**src/rtl/ex_muldiv_unit_pkg.sv**
```systemverilog
// Shared encodings for the EX-stage multiply/divide unit.
package ex_muldiv_unit_pkg;

    localparam int MD_DATA_W = 32;

    typedef enum logic [2:0] {
        MD_NONE  = 3'b000,
        MD_MULT  = 3'b001,
        MD_MULTU = 3'b010,
        MD_DIV   = 3'b011,
        MD_DIVU  = 3'b100,
        MD_MTHI  = 3'b101,
        MD_MTLO  = 3'b110
    } md_op_e;

    typedef enum logic [1:0] {
        ST_IDLE = 2'd0,
        ST_BUSY = 2'd1,
        ST_DONE = 2'd2
    } md_state_e;

endpackage

```
**src/rtl/ex_muldiv_unit_if.sv**
```systemverilog
// Operand/control bus from the EX stage into the mul/div unit and its results back.
interface ex_muldiv_unit_if #(
    parameter int DATA_W = 32
);
    logic              op_valid_i;
    logic [2:0]        op_i;
    logic [DATA_W-1:0] src_a_i;
    logic [DATA_W-1:0] src_b_i;
    logic              flush_i;
    logic              stall_o;
    logic [DATA_W-1:0] hi_o;
    logic [DATA_W-1:0] lo_o;
    logic              busy_o;

    modport master (
        output op_valid_i, op_i, src_a_i, src_b_i, flush_i,
        input  stall_o, hi_o, lo_o, busy_o
    );

    modport slave (
        input  op_valid_i, op_i, src_a_i, src_b_i, flush_i,
        output stall_o, hi_o, lo_o, busy_o
    );
endinterface

```
**src/rtl/ex_muldiv_unit_core_step.sv**
```systemverilog
// One iteration of the shared datapath: shift-add multiply or restoring shift-subtract divide.
module muldiv_core_step #(
    parameter int DATA_W = 32
) (
    input  logic              is_div_i,
    input  logic [DATA_W-1:0] hi_i,
    input  logic [DATA_W-1:0] lo_i,
    input  logic [DATA_W-1:0] opb_i,
    output logic [DATA_W-1:0] hi_o,
    output logic [DATA_W-1:0] lo_o
);
    logic [DATA_W:0] sum;
    logic [DATA_W:0] shifted;
    logic [DATA_W:0] diff;

    always_comb begin
        sum     = {1'b0, hi_i} + (lo_i[0] ? {1'b0, opb_i} : '0);
        shifted = {hi_i, lo_i[DATA_W-1]};
        diff    = shifted - {1'b0, opb_i};
        if (is_div_i) begin
            // Borrow out of the 33-bit subtract means the partial remainder stays.
            hi_o = diff[DATA_W] ? shifted[DATA_W-1:0] : diff[DATA_W-1:0];
            lo_o = {lo_i[DATA_W-2:0], ~diff[DATA_W]};
        end else begin
            hi_o = sum[DATA_W:1];
            lo_o = {sum[0], lo_i[DATA_W-1:1]};
        end
    end

endmodule

```
**src/rtl/ex_muldiv_unit.sv**
```systemverilog
// EX-stage iterative MULT/MULTU/DIV/DIVU with HI/LO registers and hazard stall.
// Define MULDIV_FAST_MUL_EN for a single-cycle combinational multiplier.
module ex_muldiv_unit
    import ex_muldiv_unit_pkg::*;
#(
    parameter int DATA_W = MD_DATA_W,
    parameter int ITER   = MD_DATA_W
) (
    input  logic            clk,
    input  logic            rst,
    ex_muldiv_unit_if.slave bus
);
    localparam int CNT_W = (ITER > 1) ? $clog2(ITER) : 1;

    md_state_e         state_q, state_d;
    logic [CNT_W-1:0]  cnt_q, cnt_d;
    logic [DATA_W-1:0] wh_q, wh_d, wl_q, wl_d, opb_q, opb_d;
    logic [DATA_W-1:0] hi_q, hi_d, lo_q, lo_d;
    logic              is_div_q, is_div_d, qneg_q, qneg_d;
    logic              rneg_q, rneg_d, div0_q, div0_d;

    logic                is_md, is_signed, is_div_op, sa, sb, stall;
    logic                fast_mul;
    logic [DATA_W-1:0]   abs_a, abs_b, step_hi, step_lo, quo_f, rem_f;
    logic [2*DATA_W-1:0] prod_f, fast_res;

    muldiv_core_step #(.DATA_W(DATA_W)) u_step (
        .is_div_i (is_div_q),
        .hi_i     (wh_q),
        .lo_i     (wl_q),
        .opb_i    (opb_q),
        .hi_o     (step_hi),
        .lo_o     (step_lo)
    );

    always_comb begin
        is_md     = bus.op_valid_i && (bus.op_i == MD_MULT || bus.op_i == MD_MULTU ||
                                       bus.op_i == MD_DIV  || bus.op_i == MD_DIVU);
        is_signed = (bus.op_i == MD_MULT) || (bus.op_i == MD_DIV);
        is_div_op = (bus.op_i == MD_DIV) || (bus.op_i == MD_DIVU);
        sa        = is_signed & bus.src_a_i[DATA_W-1];
        sb        = is_signed & bus.src_b_i[DATA_W-1];
        abs_a     = sa ? -bus.src_a_i : bus.src_a_i;
        abs_b     = sb ? -bus.src_b_i : bus.src_b_i;
        prod_f    = qneg_q ? -{step_hi, step_lo} : {step_hi, step_lo};
        // A zero divisor leaves the remainder equal to the dividend; only LO needs forcing.
        quo_f     = div0_q ? '1 : (qneg_q ? -step_lo : step_lo);
        rem_f     = rneg_q ? -step_hi : step_hi;
    end

`ifdef MULDIV_FAST_MUL_EN
    logic [2*DATA_W-1:0] fast_prod;
    assign fast_mul  = !is_div_op;
    assign fast_prod = {{DATA_W{1'b0}}, abs_a} * {{DATA_W{1'b0}}, abs_b};
    assign fast_res  = (sa ^ sb) ? -fast_prod : fast_prod;
`else
    assign fast_mul  = 1'b0;
    assign fast_res  = '0;
`endif

    always_comb begin
        state_d  = state_q;
        cnt_d    = cnt_q;
        wh_d     = wh_q;
        wl_d     = wl_q;
        opb_d    = opb_q;
        is_div_d = is_div_q;
        qneg_d   = qneg_q;
        rneg_d   = rneg_q;
        div0_d   = div0_q;
        hi_d     = hi_q;
        lo_d     = lo_q;
        stall    = 1'b0;
        unique case (state_q)
            ST_IDLE: begin
                if (is_md) begin
                    stall = 1'b1;
                    if (!bus.flush_i) begin
                        if (fast_mul) begin
                            hi_d    = fast_res[2*DATA_W-1:DATA_W];
                            lo_d    = fast_res[DATA_W-1:0];
                            state_d = ST_DONE;
                        end else begin
                            wh_d     = '0;
                            wl_d     = abs_a;
                            opb_d    = abs_b;
                            is_div_d = is_div_op;
                            qneg_d   = sa ^ sb;
                            rneg_d   = sa;
                            div0_d   = is_div_op && (bus.src_b_i == '0);
                            cnt_d    = '0;
                            state_d  = ST_BUSY;
                        end
                    end
                end else if (bus.op_valid_i && !bus.flush_i && bus.op_i == MD_MTHI) begin
                    hi_d = bus.src_a_i;
                end else if (bus.op_valid_i && !bus.flush_i && bus.op_i == MD_MTLO) begin
                    lo_d = bus.src_a_i;
                end
            end
            ST_BUSY: begin
                stall = 1'b1;
                if (bus.flush_i) begin
                    state_d = ST_IDLE;
                end else begin
                    wh_d  = step_hi;
                    wl_d  = step_lo;
                    cnt_d = cnt_q + 1'b1;
                    if (cnt_q == CNT_W'(ITER - 1)) begin
                        if (is_div_q) begin
                            hi_d = rem_f;
                            lo_d = quo_f;
                        end else begin
                            hi_d = prod_f[2*DATA_W-1:DATA_W];
                            lo_d = prod_f[DATA_W-1:0];
                        end
                        state_d = ST_DONE;
                    end
                end
            end
            ST_DONE: state_d = ST_IDLE;
            default: state_d = ST_IDLE;
        endcase
    end

    always_ff @(posedge clk) begin
        if (rst) begin
            state_q  <= ST_IDLE;
            cnt_q    <= '0;
            wh_q     <= '0;
            wl_q     <= '0;
            opb_q    <= '0;
            is_div_q <= 1'b0;
            qneg_q   <= 1'b0;
            rneg_q   <= 1'b0;
            div0_q   <= 1'b0;
            hi_q     <= '0;
            lo_q     <= '0;
        end else begin
            state_q  <= state_d;
            cnt_q    <= cnt_d;
            wh_q     <= wh_d;
            wl_q     <= wl_d;
            opb_q    <= opb_d;
            is_div_q <= is_div_d;
            qneg_q   <= qneg_d;
            rneg_q   <= rneg_d;
            div0_q   <= div0_d;
            hi_q     <= hi_d;
            lo_q     <= lo_d;
        end
    end

    assign bus.stall_o = stall;
    assign bus.busy_o  = (state_q == ST_BUSY);
    assign bus.hi_o    = hi_q;
    assign bus.lo_o    = lo_q;

endmodule

```
**src/flat_wrapper.sv**
```systemverilog
// flat-port wrapper written by rule: the top's interface ports become plain ports
module ex_muldiv_unit_flat import ex_muldiv_unit_pkg::*;
#(
    parameter int DATA_W = MD_DATA_W,
    parameter int ITER   = MD_DATA_W
)
  (clk, rst, bus_op_valid_i, bus_op_i, bus_src_a_i, bus_src_b_i, bus_flush_i, bus_stall_o, bus_hi_o, bus_lo_o, bus_busy_o);
  ex_muldiv_unit_if #(.DATA_W(DATA_W)) bus_i ();
  input  logic clk;
  input  logic rst;
  input wire logic [$bits(bus_i.op_valid_i)-1:0] bus_op_valid_i;
  input wire logic [$bits(bus_i.op_i)-1:0] bus_op_i;
  input wire logic [$bits(bus_i.src_a_i)-1:0] bus_src_a_i;
  input wire logic [$bits(bus_i.src_b_i)-1:0] bus_src_b_i;
  input wire logic [$bits(bus_i.flush_i)-1:0] bus_flush_i;
  output wire logic [$bits(bus_i.stall_o)-1:0] bus_stall_o;
  output wire logic [$bits(bus_i.hi_o)-1:0] bus_hi_o;
  output wire logic [$bits(bus_i.lo_o)-1:0] bus_lo_o;
  output wire logic [$bits(bus_i.busy_o)-1:0] bus_busy_o;
  assign bus_i.op_valid_i = bus_op_valid_i;
  assign bus_i.op_i = bus_op_i;
  assign bus_i.src_a_i = bus_src_a_i;
  assign bus_i.src_b_i = bus_src_b_i;
  assign bus_i.flush_i = bus_flush_i;
  assign bus_stall_o = bus_i.stall_o;
  assign bus_hi_o = bus_i.hi_o;
  assign bus_lo_o = bus_i.lo_o;
  assign bus_busy_o = bus_i.busy_o;
  ex_muldiv_unit #(.DATA_W(DATA_W), .ITER(ITER)) u_core (.clk(clk), .rst(rst), .bus(bus_i));
endmodule
```
**config.mk**
```make
export PLATFORM = asap7
export DESIGN_NAME = ex_muldiv_unit_flat
export DESIGN_NICKNAME = d
export VERILOG_FILES = /design/src/rtl/ex_muldiv_unit_pkg.sv /design/src/rtl/ex_muldiv_unit_if.sv /design/src/rtl/ex_muldiv_unit_core_step.sv /design/src/rtl/ex_muldiv_unit.sv /design/src/flat_wrapper.sv
export SDC_FILE = /design/constraint.sdc
export NUM_CORES = 1
export LEC_CHECK = 0
export ABC_AREA = 1
export BUFFER_PORTS_ARGS = -buffer_cell BUFx2_ASAP7_75t_R
export CORE_MARGIN = 1
export CORE_UTILIZATION = 40
export CORNER = TC
export CTS_BUF_LIST = BUFx16f_ASAP7_75t_R
export DETAILED_ROUTE_END_ITERATION = 8
export MAX_ROUTING_LAYER = M5
export PLACE_DENSITY_LB_ADDON = 0.15
export SLEW_MARGIN = 20
export SYNTH_ARGS = -nofsm -noshare
export SYNTH_HDL_FRONTEND = slang
export SYNTH_HIERARCHICAL = 1
export SYNTH_MINIMUM_KEEP_SIZE = 0
export SYNTH_SLANG_ARGS = --single-unit
```
**constraint.sdc**
```tcl
# times in ps, capacitances in fF
create_clock -name clk -period 805 [get_ports clk]
set_clock_uncertainty 15 [all_clocks]
set_input_delay 80.5 -clock clk [delete_from_list [all_inputs] [get_ports clk]]
set_output_delay 80.5 -clock clk [all_outputs]
set_load 0.5 [all_outputs]
```
Word-level counts from Yosys, hierarchy flattened
Index checks and enable logic that the tools add are counted.

word-level totals
  bits of input ports = 71
  logic and storage cells = 102
  output and inout port bits = 66
  register bits after elaboration = 171

operators by class
  reductions and logical operators = 19
  bitwise operators = 5
  muxes and demuxes = 42
  equal/unequal tests = 17
  add/subtract/negate cells = 8

operators by type and width
  kind                                                   count
  two-way mux 32 bit                                     26
  case mux 32 bit (2 select lines)                       4
  negation 32 bit                                        4
  two-way mux 64 bit                                     1
  negation 64 bit                                        1
  adder 32 x 33 -> 33 bit                                1
  subtractor 33 x 32 -> 33 bit                           1
  zero test 32 bit                                       1
  two-way mux 5 bit                                      3
  case mux 5 bit (2 select lines)                        1
  == test 3 bit, second input constant                   3
  two-way mux 2 bit                                      4
  inequality test 2 x 1 -> 1 bit, second input constant  4
  inequality test 2 bit, second input constant           4
  == test 3 x 2 -> 1 bit, second input constant          2
  AND reduction 3 bit                                    2
  AND reduction 6 bit                                    1
  adder 5 x 1 -> 5 bit, second input constant            1
  == test 5 bit, second input constant                   1
  logical AND 1 bit                                      5
  logical OR 1 bit                                       5
  AND reduction 5 bit                                    1
  case mux 2 bit (2 select lines)                        1
  AND reduction 4 bit                                    1
  other kinds (11)                                       13

Logic depth before layout (Yosys ltp)
Gate-level depths: netlist (run 1).

  depth in word-level cells = 10
  depth in mapped cells = 27
  depth with buffers taken out = 25

Cells and area by module
Netlist (run 1), hierarchy kept.

by module, submodules not included
  module            cells each  area each (um^2)  seq. area each (um^2)  times used
  ex_muldiv_unit    1775        195.139           49.864                 1
  muldiv_core_step  1224        121.641           0.000                  1

Worst setup path after synthesis (run 1)
No wires, ideal clock.

  kind = register -> register
  from = reg u_core.wh_q[0]
  to = reg u_core.hi_q[31], in the netlist u_core/bus.hi_o[31]
  arrival time = 578.6 ps
  library setup time = 21.5 ps
  data required time = 768.5 ps
  stages on the path, launching flop included = 27
  slack = 189.9 ps
  path buffers = 3
  period minus slack after synthesis = 615.1 ps
  cells stage by stage = DFFHQNx1 -> INVx1 -> BUFx2 -> INVx1 -> FAx1 -> INVx1 -> NOR2x1 -> OAI21x1 -> OAI21x1 -> NAND2x1 -> AOI21x1 -> OAI21x1 -> NAND2x2 -> BUFx6f -> BUFx12f -> AOI21x1 -> AOI21x1 -> NOR2x1 -> NAND2x1 -> NOR2x2 -> OAI21x1 -> NOR2x2 -> NAND2x2 -> OAI21x1 -> AOI21x1 -> NAND2x1 -> AOI21x1

on the way
  cells in the longest elaborated chain, start to end = 9
  elaborated cells on any way between the ends = 14
  classes of those cells = add/sub: 4; mux: 9; bitwise: 1

RTL lines
  what                                                      line                                        source
  start: declaration                                        ex_muldiv_unit.sv:17                        logic [DATA_W-1:0] wh_q, wh_d, wl_q, wl_d, opb_q, opb_d;
  start signal: assignment                                  ex_muldiv_unit.sv:142                       wh_q <= wh_d;
  subtractor 33 x 32 -> 33 bit                              ex_muldiv_unit_core_step.sv:19              diff = shifted - {1'b0, opb_i};
  two-way mux 32 bit                                        ex_muldiv_unit_core_step.sv:22              hi_o = diff[DATA_W] ? shifted[DATA_W-1:0] : diff[DATA_W-1:0];
  two-way mux 32 bit *                                      ex_muldiv_unit_core_step.sv:20              if (is_div_i) begin
  net u_core.step_hi[3]                                     ex_muldiv_unit.sv:24                        logic [DATA_W-1:0] abs_a, abs_b, step_hi, step_lo, quo_f, rem_f;
  negation 64 bit or negation 32 bit (tied branches)        ex_muldiv_unit.sv:45, ex_muldiv_unit.sv:48
  two-way mux 64 bit or two-way mux 32 bit (tied branches)  ex_muldiv_unit.sv:45, ex_muldiv_unit.sv:48
  two-way mux 32 bit *                                      ex_muldiv_unit.sv:110                       if (is_div_q) begin
  two-way mux 32 bit *                                      ex_muldiv_unit.sv:109                       if (cnt_q == CNT_W'(ITER - 1)) begin
  two-way mux 32 bit *                                      ex_muldiv_unit.sv:103                       if (bus.flush_i) begin
  case mux 32 bit (2 select lines) *                        ex_muldiv_unit.sv:74                        unique case (state_q)
  end signal: assignment                                    ex_muldiv_unit.sv:149                       hi_q <= hi_d;
  end: declaration                                          ex_muldiv_unit.sv:18                        logic [DATA_W-1:0] hi_q, hi_d, lo_q, lo_d;

The timed path passes the listed nets; every way through them passes the cells marked *. The select of a mux whose other input is x is not followed.
A chain may end at the register's enable or synchronous reset.

Worst setup path in the final report (run 1)
  from = reg u_core.wh_q[0]
  to = reg u_core.hi_q[14], in the netlist u_core/bus.hi_o[14]

Same word-level chain as after synthesis.

==> results.yml, run 1 <==
setup_path:
  rr_worst_depth: 24
  path_class: "reg2reg"
  crit_path_max_fanout: 21
  crit_path_start_kind: "flop"
  cp.arrival_ps: 731
  crit_required_ps: 835
  end_kind: "flop"
power:
  p_total_mw: 0.983
  powerDensity_mw_per_mm2: 2970
  p_leak_nw: 311
  clockPowerShare_pct: 30.7
  peakVddDrop_uv: 2410
  p_sw_mw: 0.395
  seqPwrFrac_pct: 28.3
  combPwrFrac_pct: 41.1
  intPower_mw: 0.587
  switching_share_pct: 40.2
timing:
  worst_pin_slew_ps: 227
  slew_violations: 0
  rsz0062_at_grt: "no"
  post-route-period-util_pct: 87.2
  finalSetupViolations: 0
  hold_viol: 0
  min_period_ps: 702
  fin_setup_tns_ps: 0
  relSlewSlack_pct: 28.9
  clock.fmax_mhz: 1430
  holdWs_ps: 26.2
synth:
  synth_area_per_cell_um2: 0.106
  ys_types: 49
  synth_commonest_cells: "INVx1, NOR2x1, NAND2x1"
  yosys_warnings: 34
  synth_nets: 3072
  synth_top_area_share_pct: 15.7
  synth_area_leaders: "DFFHQNx1, AOI21x1, NOR2x1"
  synth_seq_cells: 171
  syn-cell-area_um2: 317
  synthFlopType: "DFFHQNx1"
  synth.largest_area_cell: "DFFHQNx1"
  yosysMostFrequentCell: "INVx1"
  netlist_instances: 2999
  async_flop_share_pct: 0
  seq_area_frac_synth_pct: 15.7
global_route:
  grt_pass1_wl_mm: 13.3
  grt_pass1_vias: 22140
  grt_max_degree: 80
  grt_overflow_total: 0
  grt_usage_pct: 15.7
route:
  drc: 0
  wl_m2_mm: 3.72
  wl_m3_mm: 4.57
  drt_wl_total_mm: 9.14
  drt_iter0_markers: 348
  drtAntennaViolNets: 0
  routedWlPerCell_um: 2.78
  route.m4.wl_um: 649
  via_per_inst: 7.57
  first_pass_iters: 4
  via_count: 24917
place:
  dp.cells: 3256
  place_congestion: 0.718
  place_area_um2: 321
  dp_hpwl_mm: 7.48
  io_buffers: 136
layout:
  final_nets: 3093
  antenna_cells: 0
  areaGrowthSynthToFinish_pct: 4.32
  final_area_um2: 330
  final-instance-count-excl-fill: 3291
  fillers: 4236
  drive_above_1_share_pct: 23.1
floorplan:
  core_um2: 781
  die_h_um: 30.1
  dieArea_um2: 908
  rows: 103
  dieWidth_um: 30.1
  io_pins: 137
  initial_utilization_pct: 40.6
clock_network:
  cts_root_buffer: "BUFx16f"
  cts_buffers: 17
  postCtsSetupBuffers: 0
  cts_sinks: 171
  htreeDepth: 4
  clk_path_buf_depth: 2
  clock_latency_ps: 66
  cts_tree: "built"
  clk_pin_slew_ps: 15
  cts_resized: 0
  holdBufCountCts: 0
min_path:
  hold_path.class: "in2reg"
  hold_depth: 3
job:
  cap_violations: 0
outcome:
  status: "finished, final reports clean"
-- state kept, by name, summed over array words and instances (netlist names) --
register and count:
u_core/bus.hi_o 32, u_core/bus.lo_o 32, u_core/cnt_q 5, u_core/div0_q 1, u_core/is_div_q 1, u_core/opb_q 32, u_core/qneg_q 1, u_core/rneg_q 1
u_core/state_q 2, u_core/wh_q 32, u_core/wl_q 32
-- stage by stage --
| stage | util (%) | worst slack (ps) |
|---|---|---|
| 6_report | 42.3 | 103 |
| 5_1_grt | 42.3 | 69.5 |
| 4_1_cts | 42.2 | 108 |
| 3_5_place_dp | 41.1 | 115 |
| 3_3_place_gp | 41.1 | 122 |
| 2_1_floorplan | - | 190 |
-- power groups by stage --
stage / combinational [mW] / clock, mW / sequential (mW)
floorplan: 0.355 / 0 / 0.284
global placement: 0.399 / 0 / 0.285
detailed placement: 0.401 / 0 / 0.286
CTS: 0.401 / 0.304 / 0.278
global route: 0.421 / 0.313 / 0.278
finish: 0.404 / 0.301 / 0.278
-- layer usage --
metal  GRT usage [%]  share of wire [%]  up-vias
M1                 -                  -     9691
M6                 -                  0        0
M7                 -                  0        -
M5              2.18                2.3        0
M3              25.3                 50     1225
M2              28.4                 41    13864
M4              2.37                7.1      137
-- placed cells by master (no fill, tap or decap), types with 3 or more instances in the layout --
master    synthesis  routed
AO32x1           29      29
OAI21x1         221     221
NAND3x1          46      46
INVx2            10      15
BUFx2            81     135
AO22x1            3       3
DFFHQNx1        171     171
AOI221x1          4       4
OA211x2          20      20
OR3x1            31      31
AOI21x1         310     310
BUFx16f           0      19
AND2x4            4       4
AND2x2          118     118
INVx6             0       3
AND4x1           12      12
OR2x2            18      18
NAND3x2           5       5
OA21x2          149     149
XOR2x2           89      89
BUFx6f           30       7
NOR2x1          339     339
INVx8             1       4
OR4x1            10      10
AO221x1           4       4
INVx1           497     493
NAND2x2          31      31
NOR3x1           12      12
NAND2x1         328     328
AND3x1           80      80
AO21x1          222     221
XNOR2x2          31      31
BUFx3            30      12
AOI211x1          9       9
NOR2x2           23      23
-- cell type report --
cell class	instances	area [µm²]	share of cell area [%]
clock buffer	18	5.77	1.75
clock inverter	14	2.76	0.834
inverter	510	22.7	6.88
multi-input combinational	2163	229	69.3
sequential	171	49.9	15.1
tap	258	7.52	2.28
timing repair buffer	157	12.9	3.91
-- worst max-delay path: stages (launching register included) --
cell,delay (ps)
DFFHQNx1,49
INVx1,44
INVx1,38
FAx1,41
INVx1,32
NOR2x1,19
OAI21x1,12
OAI21x1,24
NAND2x1,14
AOI21x1,14
OAI21x1,21
NAND2x2,59
BUFx6f,48
NAND2x2,13
AOI21x1,22
INVx1,27
NAND3x1,27
NOR2x1,20
INVx1,21
NAND2x1,18
NAND2x1,24
OAI21x1,15
XNOR2x2,32
OAI21x1,10
AOI21x1,16
-- worst paths after layout --
kind	startpoint	end	slack, ps
min	bus_src_b_i[30]	u_core/opb_q[30]	26
min reg2reg	u_core/bus.lo_o[2]	u_core/bus.lo_o[2]	42
max reg2reg	u_core/wh_q[0]	u_core/bus.hi_o[14]	103
max	u_core/wh_q[0]	u_core/bus.hi_o[14]	103
-- cells by family after synthesis --
kind of cell / count (synthesis) / synth area share [%]
and+or+nand+nor: 1062 / 32.3
AOI/OAI and AO/OA: 977 / 33.6
buffers and inverters: 665 / 12.0
DFF: 171 / 15.7
xor gates and xnor gates: 121 / 6.13
adders and majority gates: 3 / 0.170
(Power assumes the default switching activity.)
==> run 2, diff against run 1 <==
==> constraint.sdc (replaced) <==
# times in ps, capacitances in fF
create_clock -name clk -period 805 [get_ports clk]
set_clock_uncertainty 15 [all_clocks]
set_input_delay 161 -clock clk [delete_from_list [all_inputs] [get_ports clk]]
set_output_delay 161 -clock clk [all_outputs]
set_load 0.5 [all_outputs]
==> run 2 against run 1 <==
  * Worst setup slack worse by 26 ps
  * Register-to-register slack worse by 26 ps
  * Core utilization hardly changed
  * Highest routed layer unchanged
  * Largest cell class unchanged
  * Critical endpoint is now u_core/bus.hi_o[26]
  * Hold slack better by 12 ps
  * Sequential cell count stayed put
  * Maximum frequency is 3.6% lower
  * Sequential power hardly changed
  * Via count hardly changed
  * Power is 1.2% higher
==> results.yml, run 2 (synthesis gave the netlist of run 1 again) <==
floorplan:
  rows: 103
  initial_utilization_pct: 40.6
  io_pins: 137
  core_um2: 781
  dieWidth_um: 30.1
  dieArea_um2: 908
  die_h_um: 30.1
route:
  via_count: 24940
  wl_m2_mm: 3.63
  drt_iter0_markers: 401
  routedWlPerCell_um: 2.76
  wl_m3_mm: 4.53
  drt_wl_total_mm: 9.09
  first_pass_iters: 6
  route.m4.wl_um: 674
  via_per_inst: 7.58
  drc: 0
  drtAntennaViolNets: 0
layout:
  layout_commonest_cell: "INVx1"
  antenna_cells: 0
  drive_above_1_share_pct: 23.1
  areaGrowthSynthToFinish_pct: 4.39
  final-instance-count-excl-fill: 3291
  final_cell_mix: "INVx1, NOR2x1, NAND2x1, AOI21x1"
  fin_util_pct: 42.3
  final_area_um2: 331
  final_nets: 3093
setup_path:
  end_kind: "flop"
  path_class: "reg2reg"
  crit_path_max_fanout: 20
  crit_required_ps: 832
  crit_path_start_kind: "flop"
  cp.arrival_ps: 754
  regToRegSetupSlack_ps: 77
global_route:
  grt_usage_pct: 15.6
  grt_overflow_total: 0
  grt_pass1_vias: 22345
  grt_max_degree: 86
  grt_pass1_wl_mm: 13.3
min_path:
  hold_path.class: "reg2reg"
place:
  place_area_um2: 321
  place_worst_setup_slack_ps: 85.3
  place_congestion: 0.736
  dp.cells: 3259
  io_buffers: 136
  dp_hpwl_mm: 7.46
clock_network:
  cts_buffers: 17
  clk_pin_slew_ps: 14
  cts_root_buffer: "BUFx16f"
  htreeDepth: 4
  postCtsSetupBuffers: 0
  clock_latency_ps: 67
  clk_path_buf_depth: 2
  cts_resized: 0
  holdBufCountCts: 0
  cts_tree: "built"
  cts_sinks: 171
power:
  p_leak_nw: 311
  peakVddDrop_uv: 2220
  seqPwrFrac_pct: 27.9
  switching_share_pct: 39.5
  intPower_mw: 0.602
  clockPowerShare_pct: 31.7
  p_total_mw: 0.995
  combPwrFrac_pct: 40.4
  p_sw_mw: 0.393
  powerDensity_mw_per_mm2: 3010
timing:
  setup_slack_ps: 77.3
  relSlewSlack_pct: 24.1
  post-route-period-util_pct: 90.4
  fin_setup_tns_ps: 0
  slew_violations: 0
  worst_pin_slew_ps: 243
  finalSetupViolations: 0
  min_period_ps: 728
  holdWs_ps: 38.7
  hold_viol: 0
  clock.fmax_mhz: 1370
  rsz0062_at_grt: "no"
job:
  cap_violations: 0
outcome:
  status: "finished, final reports clean"
[run 2: cell types whose count changed in the layout (fill, tap and decap cells not counted), moves of 2 or more]
cell       change
CKINVDCx8      +2
INVx8          -2
BUFx3          +3
INVx6          -2
[run 2: power groups by stage]
stage	logic, mW	registers [mW]	clock network (mW)
after global placement	0.399	0.285	0
after CTS	0.401	0.278	0.319
after detailed placement	0.400	0.285	0
after global routing	0.419	0.278	0.327
after floorplan	0.355	0.284	0
final	0.402	0.278	0.315
[run 2: worst paths after layout]
| path | startpoint | endpoint | depth (start not counted) |
|---|---|---|---|
| max | u_core/wh_q[0] | u_core/bus.hi_o[26] | 23 |
| min | u_core/bus.lo_o[2] | u_core/bus.lo_o[2] | 1 |
| max reg2reg | u_core/wh_q[0] | u_core/bus.hi_o[26] | 23 |
| min reg2reg | u_core/bus.lo_o[2] | u_core/bus.lo_o[2] | 1 |
[run 2: metal layers]
layer / share of wire (%) / track usage, %
M2: 40 / 28.1
M3: 50 / 25.1
M4: 7.4 / 2.30
M5: 2.8 / 2.53
M6: 0 / -
M7: 0 / -
[run 2: cell type report]
type	instances	area (µm²)
fillers	4166	450
well taps	258	7.52
repair buffers	157	12.2
clock inverters	12	3.09
clock buffers	20	6.42
inverters	510	22.7
flip-flops and latches	171	49.9
multi-input cells	2163	229
[run 2: worst max-delay path, stage by stage (launching register included)]
cell and delay (ps):
DFFHQNx1 48, INVx1 43, INVx1 38, FAx1 41
INVx1 31, NOR2x1 18, OAI21x1 12, OAI21x1 25
NAND2x1 15, AOI21x1 16, OAI21x1 22, NAND2x2 66
BUFx3 63, OAI21x1 21, OAI21x1 31, NOR2x1 18
AND2x2 32, NAND2x1 28, OAI21x1 14, NAND2x1 23
OAI21x1 12, XOR2x2 35, OAI21x1 10, AOI21x1 14
==> run 3, diff against run 2 <==
- clock period: 805 -> 788 ps (I/O delays scaled with it)
==> run 3 against run 2 <==
  * First-iteration DRC count rose by 8.0%
  * Via count barely moved
  * Hold slack got worse by 0.78 ps
  * Register-to-register slack improved by 5 ps
  * Power rose by 0.70%
  * Critical path type unchanged
  * Largest cell class unchanged
==> results.yml, run 3 (synthesis gave the netlist of run 1 again) <==
outcome:
  status: "finished, final reports clean"
timing:
  holdWs_ps: 37.9
  min_period_ps: 706
  relSlewSlack_pct: 26.4
  finalSetupViolations: 0
  rsz0062_at_grt: "no"
  post-route-period-util_pct: 89.6
  slew_violations: 0
  clock.fmax_mhz: 1420
  setup_slack_ps: 82.1
  hold_viol: 0
  worst_pin_slew_ps: 235
  fin_setup_tns_ps: 0
power:
  p_leak_nw: 310
  combPwrFrac_pct: 41.1
  peakVddDrop_uv: 2180
  switching_share_pct: 40.1
  powerDensity_mw_per_mm2: 3040
  clockPowerShare_pct: 30.6
  p_sw_mw: 0.402
  seqPwrFrac_pct: 28.3
  intPower_mw: 0.600
global_route:
  grt_max_degree: 86
  grt.busiest_layer: "M2"
  grt_overflow_total: 0
  grt_pass1_vias: 22120
  grt_pass1_wl_mm: 13.3
  m3_usage_pct: 25.3
  grt_usage_pct: 15.7
  grtUsagem2_pct: 28.8
  grtUsagem4_pct: 1.99
clock_network:
  clk_pin_slew_ps: 15
  clk_path_buf_depth: 2
  cts_resized: 0
  cts_sinks: 171
  postCtsSetupBuffers: 0
  cts_buffers: 17
  holdBufCountCts: 0
  cts_root_buffer: "BUFx16f"
  cts_tree: "built"
  clock_latency_ps: 69
  htreeDepth: 4
floorplan:
  dieArea_um2: 908
  initial_utilization_pct: 40.6
  dieWidth_um: 30.1
  core_um2: 781
  die_h_um: 30.1
  io_pins: 137
  rows: 103
place:
  place_worst_setup_slack_ps: 92.8
  dp_hpwl_mm: 7.48
  place_congestion: 0.747
  dp.cells: 3261
  io_buffers: 136
route:
  via_per_inst: 7.58
  routedWlPerCell_um: 2.77
  drtAntennaViolNets: 0
  drc: 0
  via_count: 24953
  drt_wl_total_mm: 9.12
  drt_iter0_markers: 433
  first_pass_iters: 4
setup_path:
  crit_required_ps: 819
  r2r_start: "u_core/wh_q[0]"
  cp.arrival_ps: 737
  cp-startpoint: "u_core/wh_q[0]"
  crit_path_max_fanout: 22
  path_class: "reg2reg"
  crit_path_start_kind: "flop"
  end_kind: "flop"
layout:
  antenna_cells: 0
  fin_util_pct: 42.2
  final-instance-count-excl-fill: 3293
  drive_above_1_share_pct: 23.2
  layout_commonest_cell: "INVx1"
  final_cell_mix: "INVx1, NOR2x1, NAND2x1, AOI21x1"
  final_nets: 3095
  areaGrowthSynthToFinish_pct: 4.09
min_path:
  hold_start: "u_core/bus.lo_o[2]"
  hold_path.class: "reg2reg"
job:
  cap_violations: 0
-- run 3: cell types whose count changed in the layout (fill, tap and decap cells not counted) --
cell | before | now
BUFx3 | 15 | 19
BUFx6f | 7 | 4
BUFx16f | 20 | 18
CKINVDCx5p33 | 3 | 1
INVx8 | 2 | 4
BUFx10 | 0 | 1
CKINVDCx10 | 1 | 2
CKINVDCx8 | 2 | 1
CKINVDCx9p33 | 1 | 0
INVx3 | 1 | 2
INVx5 | 1 | 2
INVx6 | 1 | 2
-- run 3: area by class of cell --
cell class | count | area (µm²)
Clock buffer | 18 | 5.77
Clock inverter | 14 | 2.65
Timing Repair Buffer | 159 | 12.3
Multi-Input combinational cell | 2163 | 229
Tap cell | 258 | 7.52
Sequential cell | 171 | 49.9
Fill cell | 4231 | 451
Inverter | 510 | 22.7
-- run 3: worst paths after layout --
| kind | endpoint | slack (ps) | depth (start not counted) |
|---|---|---|---|
| min reg2reg | u_core/bus.lo_o[2] | 38 | 1 |
| min | u_core/bus.lo_o[2] | 38 | 1 |
| max reg2reg | u_core/bus.hi_o[14] | 82 | 24 |
| max | u_core/bus.hi_o[14] | 82 | 24 |
-- run 3: worst max-delay path, cell delays in order (launching register included) --
cell      delay [ps]
DFFHQNx1          48
INVx1             44
INVx1             38
FAx1              41
INVx1             32
NOR2x1            18
OAI21x1           12
OAI21x1           25
NAND2x1           14
AOI21x1           15
OAI21x1           21
NAND2x2           57
BUFx6f            47
NAND2x1           18
AOI21x1           28
INVx1             24
NAND3x1           28
NOR2x1            20
INVx1             20
NAND2x1           18
NAND2x1           24
OAI21x1           15
XNOR2x2           31
OAI21x1           11
AOI21x1           16
-- run 3: per-layer routing --
layer,up-vias,wire (µm)
M1,9697,-
M2,13946,3730
M3,1177,4560
M4,133,636
M5,0,198
M6,0,0
M7,-,0
-- run 3: metrics by stage --
stage	total power, mW	cell area (µm²)
floorplan	0.653	317
global route	1.03	330
CTS	1.00	330
global placement	0.699	321
finish	1.00	330
detailed placement	0.701	321
-- run 3: power by group through the flow --
stage               logic [mW]  registers [mW]  clock network (mW)
floorplan                0.362           0.290                   0
CTS                      0.410           0.284               0.310
finish                   0.412           0.284               0.307
global route             0.429           0.284               0.319
detailed placement       0.410           0.292                   0
global placement         0.408           0.292                   0
